$ cat src/rtl/tx_transmitter_if.sv
// rtl/tx_transmitter_if.sv - frame request / serial line bundle for tx_transmitter
// Signals:
//   start    frame request, accepted only while busy=0
//   dest_id  destination id (2 bits)
//   src_id   source id (2 bits)
//   length   payload length minus 1 (4 bits, 1..16 bytes sent)
//   payload  payload data, low 8*(length+1) bits are sent highest bit first
//   tx_line  registered serial line output
//   busy     frame in progress, including the trailing gap
//   done     one-cycle pulse after the last gap bit
interface tx_transmitter_if;
    logic         start;
    logic [1:0]   dest_id;
    logic [1:0]   src_id;
    logic [3:0]   length;
    logic [127:0] payload;
    logic         tx_line;
    logic         busy;
    logic         done;

    modport master (
        output start, dest_id, src_id, length, payload,
        input  tx_line, busy, done
    );

    modport slave (
        input  start, dest_id, src_id, length, payload,
        output tx_line, busy, done
    );
endinterface

$ cat src/rtl/tx_transmitter.sv
// rtl/tx_transmitter.sv - serial frame transmitter with CRC-8 trailer
// Ports:
//   clk    system clock, one line bit per cycle
//   rst_n  asynchronous active-low reset
//   bus    tx_transmitter_if.slave: start/dest_id/src_id/length/payload in,
//          tx_line/busy/done out
// Frame: 16-bit preamble 0xAAAA, SFD 0xAB, header {dest,src,length},
// length+1 payload bytes, CRC-8 (poly 0x07, init 0x00) over header+payload,
// then GAP_BITS idle zeros. All bits MSB first.
module tx_transmitter #(
    parameter int GAP_BITS = 2
) (
    input  logic            clk,
    input  logic            rst_n,
    tx_transmitter_if.slave bus
);

    typedef enum logic [2:0] {
        IDLE, PREAMBLE, SFD, HEADER, PAYLOAD, CRC, GAP
    } state_t;

    localparam logic [23:0] SYNC = {16'hAAAA, 8'hAB};

    state_t         state, state_next;
    logic [7:0]     cnt, cnt_next;
    logic [7:0]     crc, crc_next;
    logic [23:0]    sync_sh;
    logic [7:0]     hdr_sh;
    logic [127:0]   pay_sh;
    logic [3:0]     len_q;
    logic           tx_q, bit_next;
    logic           busy_q, busy_next;
    logic           done_q, done_next;
    logic           accept, shift_sync, shift_hdr, shift_pay;
    logic [7:0]     pay_bits;

    // 8-bit width so length=15 yields 128 without wrapping
    assign pay_bits = ({4'd0, len_q} + 8'd1) << 3;

    function automatic logic [7:0] crc_step(input logic [7:0] c, input logic b);
        logic fb;
        fb = c[7] ^ b;
        return {c[6:0], 1'b0} ^ (fb ? 8'h07 : 8'h00);
    endfunction

    // Each branch computes the bit that the next edge loads into tx_line;
    // the state therefore names the field of the bit currently on the line.
    always_comb begin
        state_next = state;
        cnt_next   = cnt + 8'd1;
        bit_next   = 1'b0;
        crc_next   = crc;
        accept     = 1'b0;
        shift_sync = 1'b0;
        shift_hdr  = 1'b0;
        shift_pay  = 1'b0;
        busy_next  = 1'b1;
        done_next  = 1'b0;
        case (state)
            IDLE: begin
                busy_next = 1'b0;
                crc_next  = 8'h00;
                cnt_next  = 8'd0;
                if (bus.start) begin
                    accept     = 1'b1;
                    busy_next  = 1'b1;
                    state_next = PREAMBLE;
                    bit_next   = SYNC[23];
                end
            end
            PREAMBLE: begin
                crc_next   = 8'h00;
                bit_next   = sync_sh[23];
                shift_sync = 1'b1;
                if (cnt == 8'd15) begin
                    state_next = SFD;
                    cnt_next   = 8'd0;
                end
            end
            SFD: begin
                crc_next = 8'h00;
                if (cnt == 8'd7) begin
                    state_next = HEADER;
                    cnt_next   = 8'd0;
                    bit_next   = hdr_sh[7];
                    shift_hdr  = 1'b1;
                    crc_next   = crc_step(8'h00, hdr_sh[7]);
                end else begin
                    bit_next   = sync_sh[23];
                    shift_sync = 1'b1;
                end
            end
            HEADER: begin
                if (cnt == 8'd7) begin
                    state_next = PAYLOAD;
                    cnt_next   = 8'd0;
                    bit_next   = pay_sh[127];
                    shift_pay  = 1'b1;
                    crc_next   = crc_step(crc, pay_sh[127]);
                end else begin
                    bit_next   = hdr_sh[7];
                    shift_hdr  = 1'b1;
                    crc_next   = crc_step(crc, hdr_sh[7]);
                end
            end
            PAYLOAD: begin
                if (cnt == pay_bits - 8'd1) begin
                    // crc already holds the value including the last payload bit
                    state_next = CRC;
                    cnt_next   = 8'd0;
                    bit_next   = crc[7];
                end else begin
                    bit_next   = pay_sh[127];
                    shift_pay  = 1'b1;
                    crc_next   = crc_step(crc, pay_sh[127]);
                end
            end
            CRC: begin
                // crc is frozen here; index it rather than shifting
                if (cnt == 8'd7) begin
                    cnt_next = 8'd0;
                    if (GAP_BITS == 0) begin
                        state_next = IDLE;
                        busy_next  = 1'b0;
                        done_next  = 1'b1;
                    end else begin
                        state_next = GAP;
                    end
                end else begin
                    bit_next = crc[3'(3'd6 - cnt[2:0])];
                end
            end
            GAP: begin
                if (cnt == 8'(GAP_BITS - 1)) begin
                    state_next = IDLE;
                    cnt_next   = 8'd0;
                    busy_next  = 1'b0;
                    done_next  = 1'b1;
                end
            end
            default: begin
                state_next = IDLE;
                busy_next  = 1'b0;
            end
        endcase
    end

    always_ff @(posedge clk or negedge rst_n) begin
        if (!rst_n) begin
            state   <= IDLE;
            cnt     <= 8'd0;
            crc     <= 8'h00;
            sync_sh <= 24'd0;
            hdr_sh  <= 8'd0;
            pay_sh  <= 128'd0;
            len_q   <= 4'd0;
            tx_q    <= 1'b0;
            busy_q  <= 1'b0;
            done_q  <= 1'b0;
        end else begin
            state  <= state_next;
            cnt    <= cnt_next;
            crc    <= crc_next;
            tx_q   <= bit_next;
            busy_q <= busy_next;
            done_q <= done_next;
            if (accept) begin
                // first sync bit goes straight to the line, keep the rest
                sync_sh <= SYNC << 1;
                hdr_sh  <= {bus.dest_id, bus.src_id, bus.length};
                // left-align the sent bytes: shift by 8*(15-length)
                pay_sh  <= bus.payload << {~bus.length, 3'b000};
                len_q   <= bus.length;
            end else begin
                if (shift_sync) sync_sh <= sync_sh << 1;
                if (shift_hdr)  hdr_sh  <= hdr_sh << 1;
                if (shift_pay)  pay_sh  <= pay_sh << 1;
            end
        end
    end

    assign bus.tx_line = tx_q;
    assign bus.busy    = busy_q;
    assign bus.done    = done_q;

endmodule

$ cat src/flat_wrapper.sv
// flat-port wrapper written by rule: the top's interface ports become plain ports
module tx_transmitter_flat 
#(
    parameter int GAP_BITS = 2
)
  (clk, rst_n, bus_start, bus_dest_id, bus_src_id, bus_length, bus_payload, bus_tx_line, bus_busy, bus_done);
  tx_transmitter_if bus_i ();
  input  logic clk;
  input  logic rst_n;
  input wire logic [$bits(bus_i.start)-1:0] bus_start;
  input wire logic [$bits(bus_i.dest_id)-1:0] bus_dest_id;
  input wire logic [$bits(bus_i.src_id)-1:0] bus_src_id;
  input wire logic [$bits(bus_i.length)-1:0] bus_length;
  input wire logic [$bits(bus_i.payload)-1:0] bus_payload;
  output wire logic [$bits(bus_i.tx_line)-1:0] bus_tx_line;
  output wire logic [$bits(bus_i.busy)-1:0] bus_busy;
  output wire logic [$bits(bus_i.done)-1:0] bus_done;
  assign bus_i.start = bus_start;
  assign bus_i.dest_id = bus_dest_id;
  assign bus_i.src_id = bus_src_id;
  assign bus_i.length = bus_length;
  assign bus_i.payload = bus_payload;
  assign bus_tx_line = bus_i.tx_line;
  assign bus_busy = bus_i.busy;
  assign bus_done = bus_i.done;
  tx_transmitter #(.GAP_BITS(GAP_BITS)) u_core (.clk(clk), .rst_n(rst_n), .bus(bus_i));
endmodule
$ cat config.mk
export PLATFORM = ihp-sg13g2
export DESIGN_NAME = tx_transmitter_flat
export DESIGN_NICKNAME = d
export VERILOG_FILES = /design/src/rtl/tx_transmitter_if.sv /design/src/rtl/tx_transmitter.sv /design/src/flat_wrapper.sv
export SDC_FILE = /design/constraint.sdc
export NUM_CORES = 1
export LEC_CHECK = 0
export BUFFER_PORTS_ARGS = -buffer_cell sg13g2_buf_4
export CAP_MARGIN = 20
export CORE_ASPECT_RATIO = 0.5
export CORE_UTILIZATION = 39
export DETAILED_ROUTE_END_ITERATION = 16
export PLACE_DENSITY_LB_ADDON = 0.3
export SLEW_MARGIN = 10
export SYNTH_ARGS = -nofsm -noshare
export SYNTH_HDL_FRONTEND = slang
export SYNTH_SLANG_ARGS = --single-unit
export TNS_END_PERCENT = 50
$ cat constraint.sdc
create_clock -name clk -period 2 [get_ports clk]
set_clock_uncertainty 0.2 [all_clocks]
set_input_delay 0.1 -clock clk [delete_from_list [all_inputs] [get_ports clk]]
set_output_delay 0.1 -clock clk [all_outputs]
set_load 0.01 [all_outputs]
==> results.ini, run 1 <==
[drt]
post_drt_wl_per_cell_um = 36.4
drt-metal2-wl_um = 31600
drc_errors = 0
wl_metal4_um = 2510
vias = 12714
via_per_inst = 6.95
ant_nets = 0
drt_first_pass_iters = 5
highest_layer = Metal5
wl_um = 66600
drt_iter0_drc = 817
wl_metal3_um = 32100

[timing]
worst_pin_slew_ns = 0.385
fin_crit_sh_pct = 90.1
rsz0062_at_grt = false
finalSetupTns_ns = 0
hold_viol = 0
final-setup-viol-count = 0
holdWs_ns = 0.0520
max_clock_freq_ghz = 0.555
worst_slack_ns = 0.199
drv_fanout = 1
min_period_ns = 1.80
slew_violations = 0
slew_headroom_pct = 84.7

[clock_tree]
clock_latency_ns = 0.30
cts_made_buffers = 49
path_clk_slew_ns = 0.02
cts_max_level = 5
cts_buffer_depth = 3
root_buffer = buf_16
cts_setup_buffers = 0
cts_tree = done
clock_sinks = 185

[synthesis]
synth_cells = 1516
ys_seq_area_share_pct = 34.6
yosysUniqueCellTypes = 35
syn-num-nets = 1655
synth_area_per_cell_um2 = 17.3
yosys_register_bits = 185
synth_area_um2 = 26200
synth_top_area_share_pct = 34.6
synth_largest_area_cell = dfrbpq_1
ys_top_cells_by_area = dfrbpq_1 35%, mux4_1 13%, mux2_1 11%
ys.warnings.count = 1

[global_route]
antenna_found_initial = 0
grt_max_degree = 17
grt_pass1_vias = 13366
grt_use_total_pct = 9.76
grt_pass1_wl_um = 98600
grt-ovfl-total = 0

[floorplanning]
die_w_um = 402
start_util_pct = 39.4
coreArea_um2 = 66500
num_io_pins = 142
tap_cells = 0
die_y_um = 218
dieArea_um2 = 87700
rows = 48

[final_layout]
insertedDiodeCount = 0
area_delta_synth_final_pct = 17.2
final_nets = 1963
drive_gt1_share_pct = 17.6
final_cells = 1829
final_common_cell = buf_1
mostFrequentLayoutCells = 213 x buf_1, 185 x dfrbpq_1, 184 x nand2_1, 163 x mux2_1, 156 x o21ai_1

[critical_path]
critical-path-top-delay-family = simple AND/OR/NAND/NOR gates
critPathCaptureType = register
crit_buf_inv = 1
path_max_fanout = 8
crit_chain = nor4_2, and3_1, nand2_1, a221oi_1, buf_1, mux2_1
slowest_delay_ns = 0.27
path_class = register to register
critPathLaunchType = register
slowest_stage = and3_1
arrival_ns = 1.78
worstPathRequired_ns = 1.98

[run]
cap_viol_max_count = 0

[outcome]
status = finished, violations left
violations = max-fanout violations

[power_and_ir_drop]
vdd_ir_drop_max_mv = 7.62
power.density_nw_per_um2 = 362
leakagePower_uw = 2.47

[place]
dp_hpwl_um = 54300
place_congestion = 0.514
place_ws_ns = 0.188
dp_cells = 1759
io_buffers = 141

[min_path]
min_path_type = primary input to register

[metal layers]
layer   vias to the layer above  global-route usage (%)
Metal5                        -                   0.180
Metal4                       18                   0.125
Metal3                      355                    17.3
Metal2                     5977                    21.8
Metal1                     6364                       -
[final cells by class]
cell class	count	area, µm²
Clock buffer	49	2220
Clock inverter	7	38.1
Fill cell	3849	35700
Inverter	68	376
Multi-Input combinational cell	1078	14300
Sequential cell	185	9060
Timing Repair Buffer	442	4690
[power breakdown]
group / switching, µW / internal (µW)
sequential: 0 / 4940
combinational: 592 / 604
clock: 1420 / 3560
[sequential cells by signal, summed over array words and instances (netlist names)]
name / cells
u_core.bus.done: 1
u_core.bus.busy: 1
u_core.hdr_sh: 8
u_core.pay_sh: 128
u_core.state: 3
u_core.bus.tx_line: 1
u_core.sync_sh: 23
u_core.len_q: 4
u_core.crc: 8
u_core.cnt: 8
[kinds of logic after synthesis]
logic type | Yosys count | synth area share, %
compound gates | 411 | 16.9
xor+xnor | 13 | 0.720
buf+inv | 253 | 10.7
flops | 185 | 34.6
mux | 249 | 23.8
simple gates | 405 | 13.2
[worst register-to-register path, delay by kind of cell (launching register included)]
family	cells	stage delay (ns)
compound gates	1	0.22
buf+inv	1	0.23
flops	1	0.21
mux	1	0.20
simple gates	3	0.62
[worst paths after layout]
kind                            slack [ns]  cells past startpoint               from                 end
worst max-delay path                  0.20                      6      u_core.cnt[4]    u_core.hdr_sh[2]
worst min-delay path                  0.05                      5    bus_payload[13]   u_core.pay_sh[21]
worst max register to register        0.20                      6      u_core.cnt[4]    u_core.hdr_sh[2]
worst min register to register        0.08                      2  u_core.sync_sh[4]   u_core.sync_sh[5]
max in group asynchronous             0.71                      5              rst_n  u_core.pay_sh[104]
min in group asynchronous             0.39                      3              rst_n   u_core.pay_sh[93]
[through the flow]
stage | power (µW) | util [%] | area (µm²)
after floorplan | 5660 | - | 26200
after global placement | 6130 | 42.5 | 28200
after detailed placement | 6130 | 42.5 | 28200
after CTS | 11100 | 46.2 | 30700
after global routing | 11400 | 46.2 | 30700
final | 11100 | 46.2 | 30700
[timing repair]
action	CTS	global route
hold endpoints to repair	26	0
setup endpoints to repair	0	2
hold buffers	14	0
resized for setup	0	1
[cell usage after synthesis]
master,instances
inv_4,1
nor3_1,27
dfrbpq_1,185
o21ai_1,156
a21oi_1,43
or2_1,14
inv_1,67
a22oi_1,101
nor2b_1,17
mux4_1,86
a221oi_1,37
buf_4,24
dlygate4sd1_1,1
nand2_1,184
or4_2,1
mux2_1,163
nand3_1,41
xnor2_1,5
buf_8,27
a21oi_2,33
xor2_1,8
buf_1,76
and3_1,5
nor2_1,53
nor3_2,18
a21o_1,41
nand2_2,2
nand4_1,1
buf_2,47
and2_1,7
nor4_1,2
nand3b_1,9
buf_16,10
nand2b_1,22
nor4_2,2
Power figures use the tool's default switching activity.
==> inputs of run 2 (changes only) <==
--- a/config.mk
+++ b/config.mk
@@ -8,7 +8,7 @@
 export BUFFER_PORTS_ARGS = -buffer_cell sg13g2_buf_4
 export CAP_MARGIN = 20
 export CORE_ASPECT_RATIO = 0.5
-export CORE_UTILIZATION = 39
+export CORE_UTILIZATION = 53
 export DETAILED_ROUTE_END_ITERATION = 16
 export PLACE_DENSITY_LB_ADDON = 0.3
 export SLEW_MARGIN = 10
==> run 2 against run 1 <==
Net effect: the flow still finishes with violations (max-fanout violations); final cell count is 0.11% lower; global-route usage is 2.9 points higher; worst hold slack worse by 0.015 ns; critical path depth is 4 higher; combinational power hardly changed; flip-flop and latch count stayed put; design area hardly changed; sequential share of layout area hardly changed; largest cell class unchanged.
==> results.ini, run 2 (synthesis results as in run 1) <==
[clock_tree]
clock_sinks = 185
root_buffer = buf_16
cts_made_buffers = 49
clock_latency_ns = 0.30
cts_tree = done
cts_max_level = 5
path_clk_slew_ns = 0.02
cts_buffer_depth = 3

[final_layout]
drive_gt1_share_pct = 17.3
postLayoutCoreUtil_pct = 63.1
seq_area_um2 = 9060
final_cells = 1827
fillers = 2358
top_register = u_core.pay_sh
final_nets = 1961
reg.largest.list = u_core.pay_sh x128, u_core.sync_sh x23
multi_input_area_um2 = 14300
area_delta_synth_final_pct = 17.2
mostFrequentLayoutCells = 216 x buf_1, 185 x dfrbpq_1, 184 x nand2_1, 163 x mux2_1, 156 x o21ai_1
final_common_cell = buf_1
insertedDiodeCount = 0
largest_reg_flops = 128

[global_route]
grt-ovfl-total = 0
grt_max_degree = 17
grt_pass1_wl_um = 98900
grt_pass1_vias = 13465
grt_use_total_pct = 12.6
antenna_found_initial = 0

[floorplanning]
tap_cells = 0
rows = 41
start_util_pct = 53.9
coreArea_um2 = 48700
num_io_pins = 142
dieArea_um2 = 67200
die_y_um = 192
die_w_um = 349

[drt]
drt_first_pass_iters = 5
drt-metal2-wl_um = 30800
post_drt_wl_per_cell_um = 35.8
wl_um = 65400
wl_metal3_um = 30800
vias = 13402
wl_metal4_um = 3450
drt_iter0_drc = 1139
via_per_inst = 7.34
drc_errors = 0
ant_nets = 0

[outcome]
violations = max-fanout violations
status = finished, violations left

[power_and_ir_drop]
leakagePower_uw = 1.37
finalPower_uw = 11100
power.density_nw_per_um2 = 362
vdd_ir_drop_max_mv = 10.5

[critical_path]
arrival_ns = 1.80
critical-path-top-delay-family = simple AND/OR/NAND/NOR gates
path_class = register to register
worstPathRequired_ns = 1.96
crit_buf_inv = 4
path_max_fanout = 8
critPathCaptureType = register
critPathLaunchType = register
crit_chain = nand3_1, nor4_2, nand3b_1, a22oi_1, buf_8, buf_8, buf_2, buf_1, nand2_1, o21ai_1
worst_path_most_repeated_cell = buf_8
slowest_delay_ns = 0.22
slowest_stage = dfrbpq_1

[timing]
finalSetupTns_ns = 0
max_clock_freq_ghz = 0.542
drv_fanout = 1
worst_slack_ns = 0.154
hold_viol = 0
slew_violations = 0
min_period_ns = 1.85
rsz0062_at_grt = true
slew_headroom_pct = 81.9
worst_pin_slew_ns = 0.453
final-setup-viol-count = 0
fin_crit_sh_pct = 92.3

[run]
cap_viol_max_count = 0

[place]
place_congestion = 0.551
place_ws_ns = 0.0458
dp_hpwl_um = 53000
io_buffers = 141
dp_cells = 1754

[min_path]
min_path_type = primary input to register

-- run 2: area by class of cell --
cell class | instances | share of cell area [%]
Clock buffer | 49 | 7.24
Clock inverter | 7 | 0.124
Inverter | 68 | 1.22
Multi-Input combinational cell | 1078 | 46.7
Sequential cell | 185 | 29.5
Timing Repair Buffer | 440 | 15.2
-- run 2: timing repair --
action	in CTS	in global routing
setup endpoints to repair	1	95
pin swaps	1	3
setup buffers	0	2
hold buffers	15	0
gates resized for setup	0	10
endpoints found under the hold margin	27	0
-- run 2: power breakdown --
part | switching (µW) | total (µW) | internal [µW]
logic | 582 | 1180 | 601
registers | 0 | 4940 | 4940
clock network | 1430 | 4990 | 3560
-- run 2: per-layer routing --
metal,track usage [%],share of wire [%],vias up
Metal4,0.342,5.3,32
Metal2,29.4,47,6383
Metal3,21.5,47,621
Metal1,-,-,6366
Metal5,0,0.46,-
-- run 2: per-stage QoR --
step	hold WS (ns)	instance area, µm²
4_1_cts	0.000882	30700
3_5_place_dp	0.0759	28200
2_1_floorplan	-0.00299	26200
6_report	0.0370	30700
3_3_place_gp	0.0682	28200
5_1_grt	0.0314	30700
-- run 2: worst reg2reg max path: stages, from the launching register on --
cell      delay (ns)
dfrbpq_1        0.22
nand3_1         0.18
nor4_2          0.18
nand3b_1        0.14
a22oi_1         0.17
buf_8           0.14
buf_8           0.09
buf_2           0.13
buf_1           0.13
nand2_1         0.08
o21ai_1         0.05
-- run 2: path summary, 6_finish.rpt --
kind                             startpoint           endpoint  slack [ns]  cells after the start
max                           u_core.cnt[2]  u_core.pay_sh[48]        0.15                     10
min                         bus_payload[13]  u_core.pay_sh[21]        0.04                      5
max reg2reg                   u_core.cnt[2]  u_core.pay_sh[48]        0.15                     10
min reg2reg                u_core.pay_sh[0]   u_core.pay_sh[0]        0.08                      2
max in group asynchronous             rst_n  u_core.pay_sh[56]        0.67                      5
min in group asynchronous             rst_n  u_core.sync_sh[1]        0.21                      2
==> inputs of run 3 (changes only) <==
--- a/config.mk
+++ b/config.mk
@@ -10,7 +10,7 @@
 export CORE_ASPECT_RATIO = 0.5
 export CORE_UTILIZATION = 53
 export DETAILED_ROUTE_END_ITERATION = 16
-export PLACE_DENSITY_LB_ADDON = 0.3
+export PLACE_DENSITY = 0.71
 export SLEW_MARGIN = 10
 export SYNTH_ARGS = -nofsm -noshare
 export SYNTH_HDL_FRONTEND = slang
==> run 3 against run 2 <==
Net effect: sequential power barely moved; via count decreased by 0.91%; the run still ends with max-fanout violations unresolved; core utilization about the same; count of clock-buffer cells in the layout did not move; flip-flop and latch count is the same; first-iteration DRC count is 10% higher.
==> results.ini, run 3 (synthesis results as in run 1) <==
[outcome]
status = finished, violations left
violations = max-fanout violations

[clock_tree]
path_clk_slew_ns = 0.02
cts_made_buffers = 49
cts_max_level = 5
cts_tree = done
cts_buffer_depth = 3
clock_sinks = 185
root_buffer = buf_16
clock_latency_ns = 0.30

[global_route]
grt_use_total_pct = 12.6
antenna_found_initial = 0
grt_pass1_wl_um = 99000
grt_max_degree = 17
grt_pass1_vias = 13336
grt-ovfl-total = 0

[power_and_ir_drop]
power.density_nw_per_um2 = 361
p_sw_uw = 1980
swShare_pct = 17.9
power_frac_comb_pct = 10.7
leakagePower_uw = 1.38
p_int_uw = 9100
pwr-share-clk_pct = 44.8
vdd_ir_drop_max_mv = 15.9
seqPwrFrac_pct = 44.6

[min_path]
min_path_type = primary input to register

[drt]
drt_first_pass_iters = 4
post_drt_wl_per_cell_um = 35.9
drt_iter0_drc = 1254
ant_nets = 0
vias = 13280
wl_um = 65500
drc_errors = 0
via_per_inst = 7.28

[final_layout]
top_register = u_core.pay_sh
mostFrequentLayoutCells = 209 x buf_1, 185 x dfrbpq_1, 184 x nand2_1, 163 x mux2_1, 156 x o21ai_1
area_delta_synth_final_pct = 17.2
insertedDiodeCount = 0
reg.largest.list = u_core.pay_sh x128, u_core.sync_sh x23
largest_reg_flops = 128
final_common_cell = buf_1
final_nets = 1958
postLayoutCoreUtil_pct = 63.1
drive_gt1_share_pct = 17.6
final_area_um2 = 30700

[floorplanning]
tap_cells = 0
start_util_pct = 53.9
coreArea_um2 = 48700
die_y_um = 192
rows = 41
die_w_um = 349
num_io_pins = 142
dieArea_um2 = 67200

[timing]
fin_crit_sh_pct = 94.1
finalSetupTns_ns = 0
min_period_ns = 1.88
max_clock_freq_ghz = 0.531
worst_pin_slew_ns = 0.436
hold_viol = 0
worst_slack_ns = 0.117
drv_fanout = 1
slew_headroom_pct = 82.6
holdWs_ns = 0.0641
slew_violations = 0
final-setup-viol-count = 0

[critical_path]
path_class = register to register
crit_buf_inv = 5
slowest_stage = dfrbpq_1
crit_chain = nand3_1, buf_4, nor4_1, nand3b_1, a22oi_1, buf_8, buf_1, buf_1, buf_1, a22oi_1
arrival_ns = 1.85
critPathLaunchType = register
slowest_delay_ns = 0.22
path_max_fanout = 8
critical-path-top-delay-family = buffers and inverters
critPathCaptureType = register
worst_path_most_repeated_cell = buf_1
worstPathRequired_ns = 1.97

[place]
dp_hpwl_um = 53200
dpl_cell_area_um2 = 28200
place_ws_ns = 0.0515
io_buffers = 141
place_congestion = 0.535

[run]
cap_viol_max_count = 0

-- run 3: layout make-up --
| class | count | area [µm²] |
|---|---|---|
| Inverter | 68 | 376 |
| Clock inverter | 7 | 38.1 |
| Timing Repair Buffer | 437 | 4680 |
| Fill cell | 2352 | 17900 |
| Sequential cell | 185 | 9060 |
| Multi-Input combinational cell | 1078 | 14300 |
| Clock buffer | 49 | 2220 |
-- run 3: worst paths after layout --
check	startpoint	to	slack, ns	cells after the start
max in group asynchronous	rst_n	u_core.pay_sh[47]	0.72	5
min in group asynchronous	rst_n	u_core.sync_sh[14]	0.31	3
setup / recovery	u_core.cnt[0]	u_core.pay_sh[119]	0.12	10
hold reg to reg	u_core.sync_sh[16]	u_core.sync_sh[17]	0.08	2
hold / removal	bus_payload[11]	u_core.pay_sh[19]	0.06	5
setup reg to reg	u_core.cnt[0]	u_core.pay_sh[119]	0.12	10
-- run 3: stage by stage --
stage,power [µW],std cells
after floorplan,5660,1516
after CTS,11100,1822
after detailed placement,6110,1751
final,11100,1824
after global placement,6080,1751
after global routing,11300,1824
-- run 3: power by group through the flow --
| stage | logic (µW) | clock network (µW) | registers (µW) |
|---|---|---|---|
| finish | 1180 | 4960 | 4940 |
| global route | 1240 | 5130 | 4940 |
| CTS | 1160 | 4970 | 4940 |
| detailed placement | 1130 | 0 | 4970 |
| global placement | 1110 | 0 | 4970 |
| floorplan | 688 | 0 | 4980 |
-- run 3: layer usage --
| layer | track usage [%] | wire [µm] | up-vias |
|---|---|---|---|
| Metal1 | - | - | 6355 |
| Metal2 | 29.9 | 31500 | 6348 |
| Metal3 | 21.1 | 30500 | 557 |
| Metal4 | 0.290 | 3280 | 20 |
| Metal5 | 0.112 | 265 | - |
-- run 3: worst min-delay path, stage by stage --
cell and delay (ns):
buf_4 0.08, a22oi_1 0.11, inv_1 0.05, a22oi_1 0.06
o21ai_1 0.08
-- run 3: timing repair --
| item | in CTS | in global routing |
|---|---|---|
| resized for setup | 0 | 7 |
| setup buffers | 0 | 2 |
| hold buffers | 15 | 0 |
| endpoints found under the setup margin | 0 | 50 |
| hold endpoints to repair | 33 | 0 |
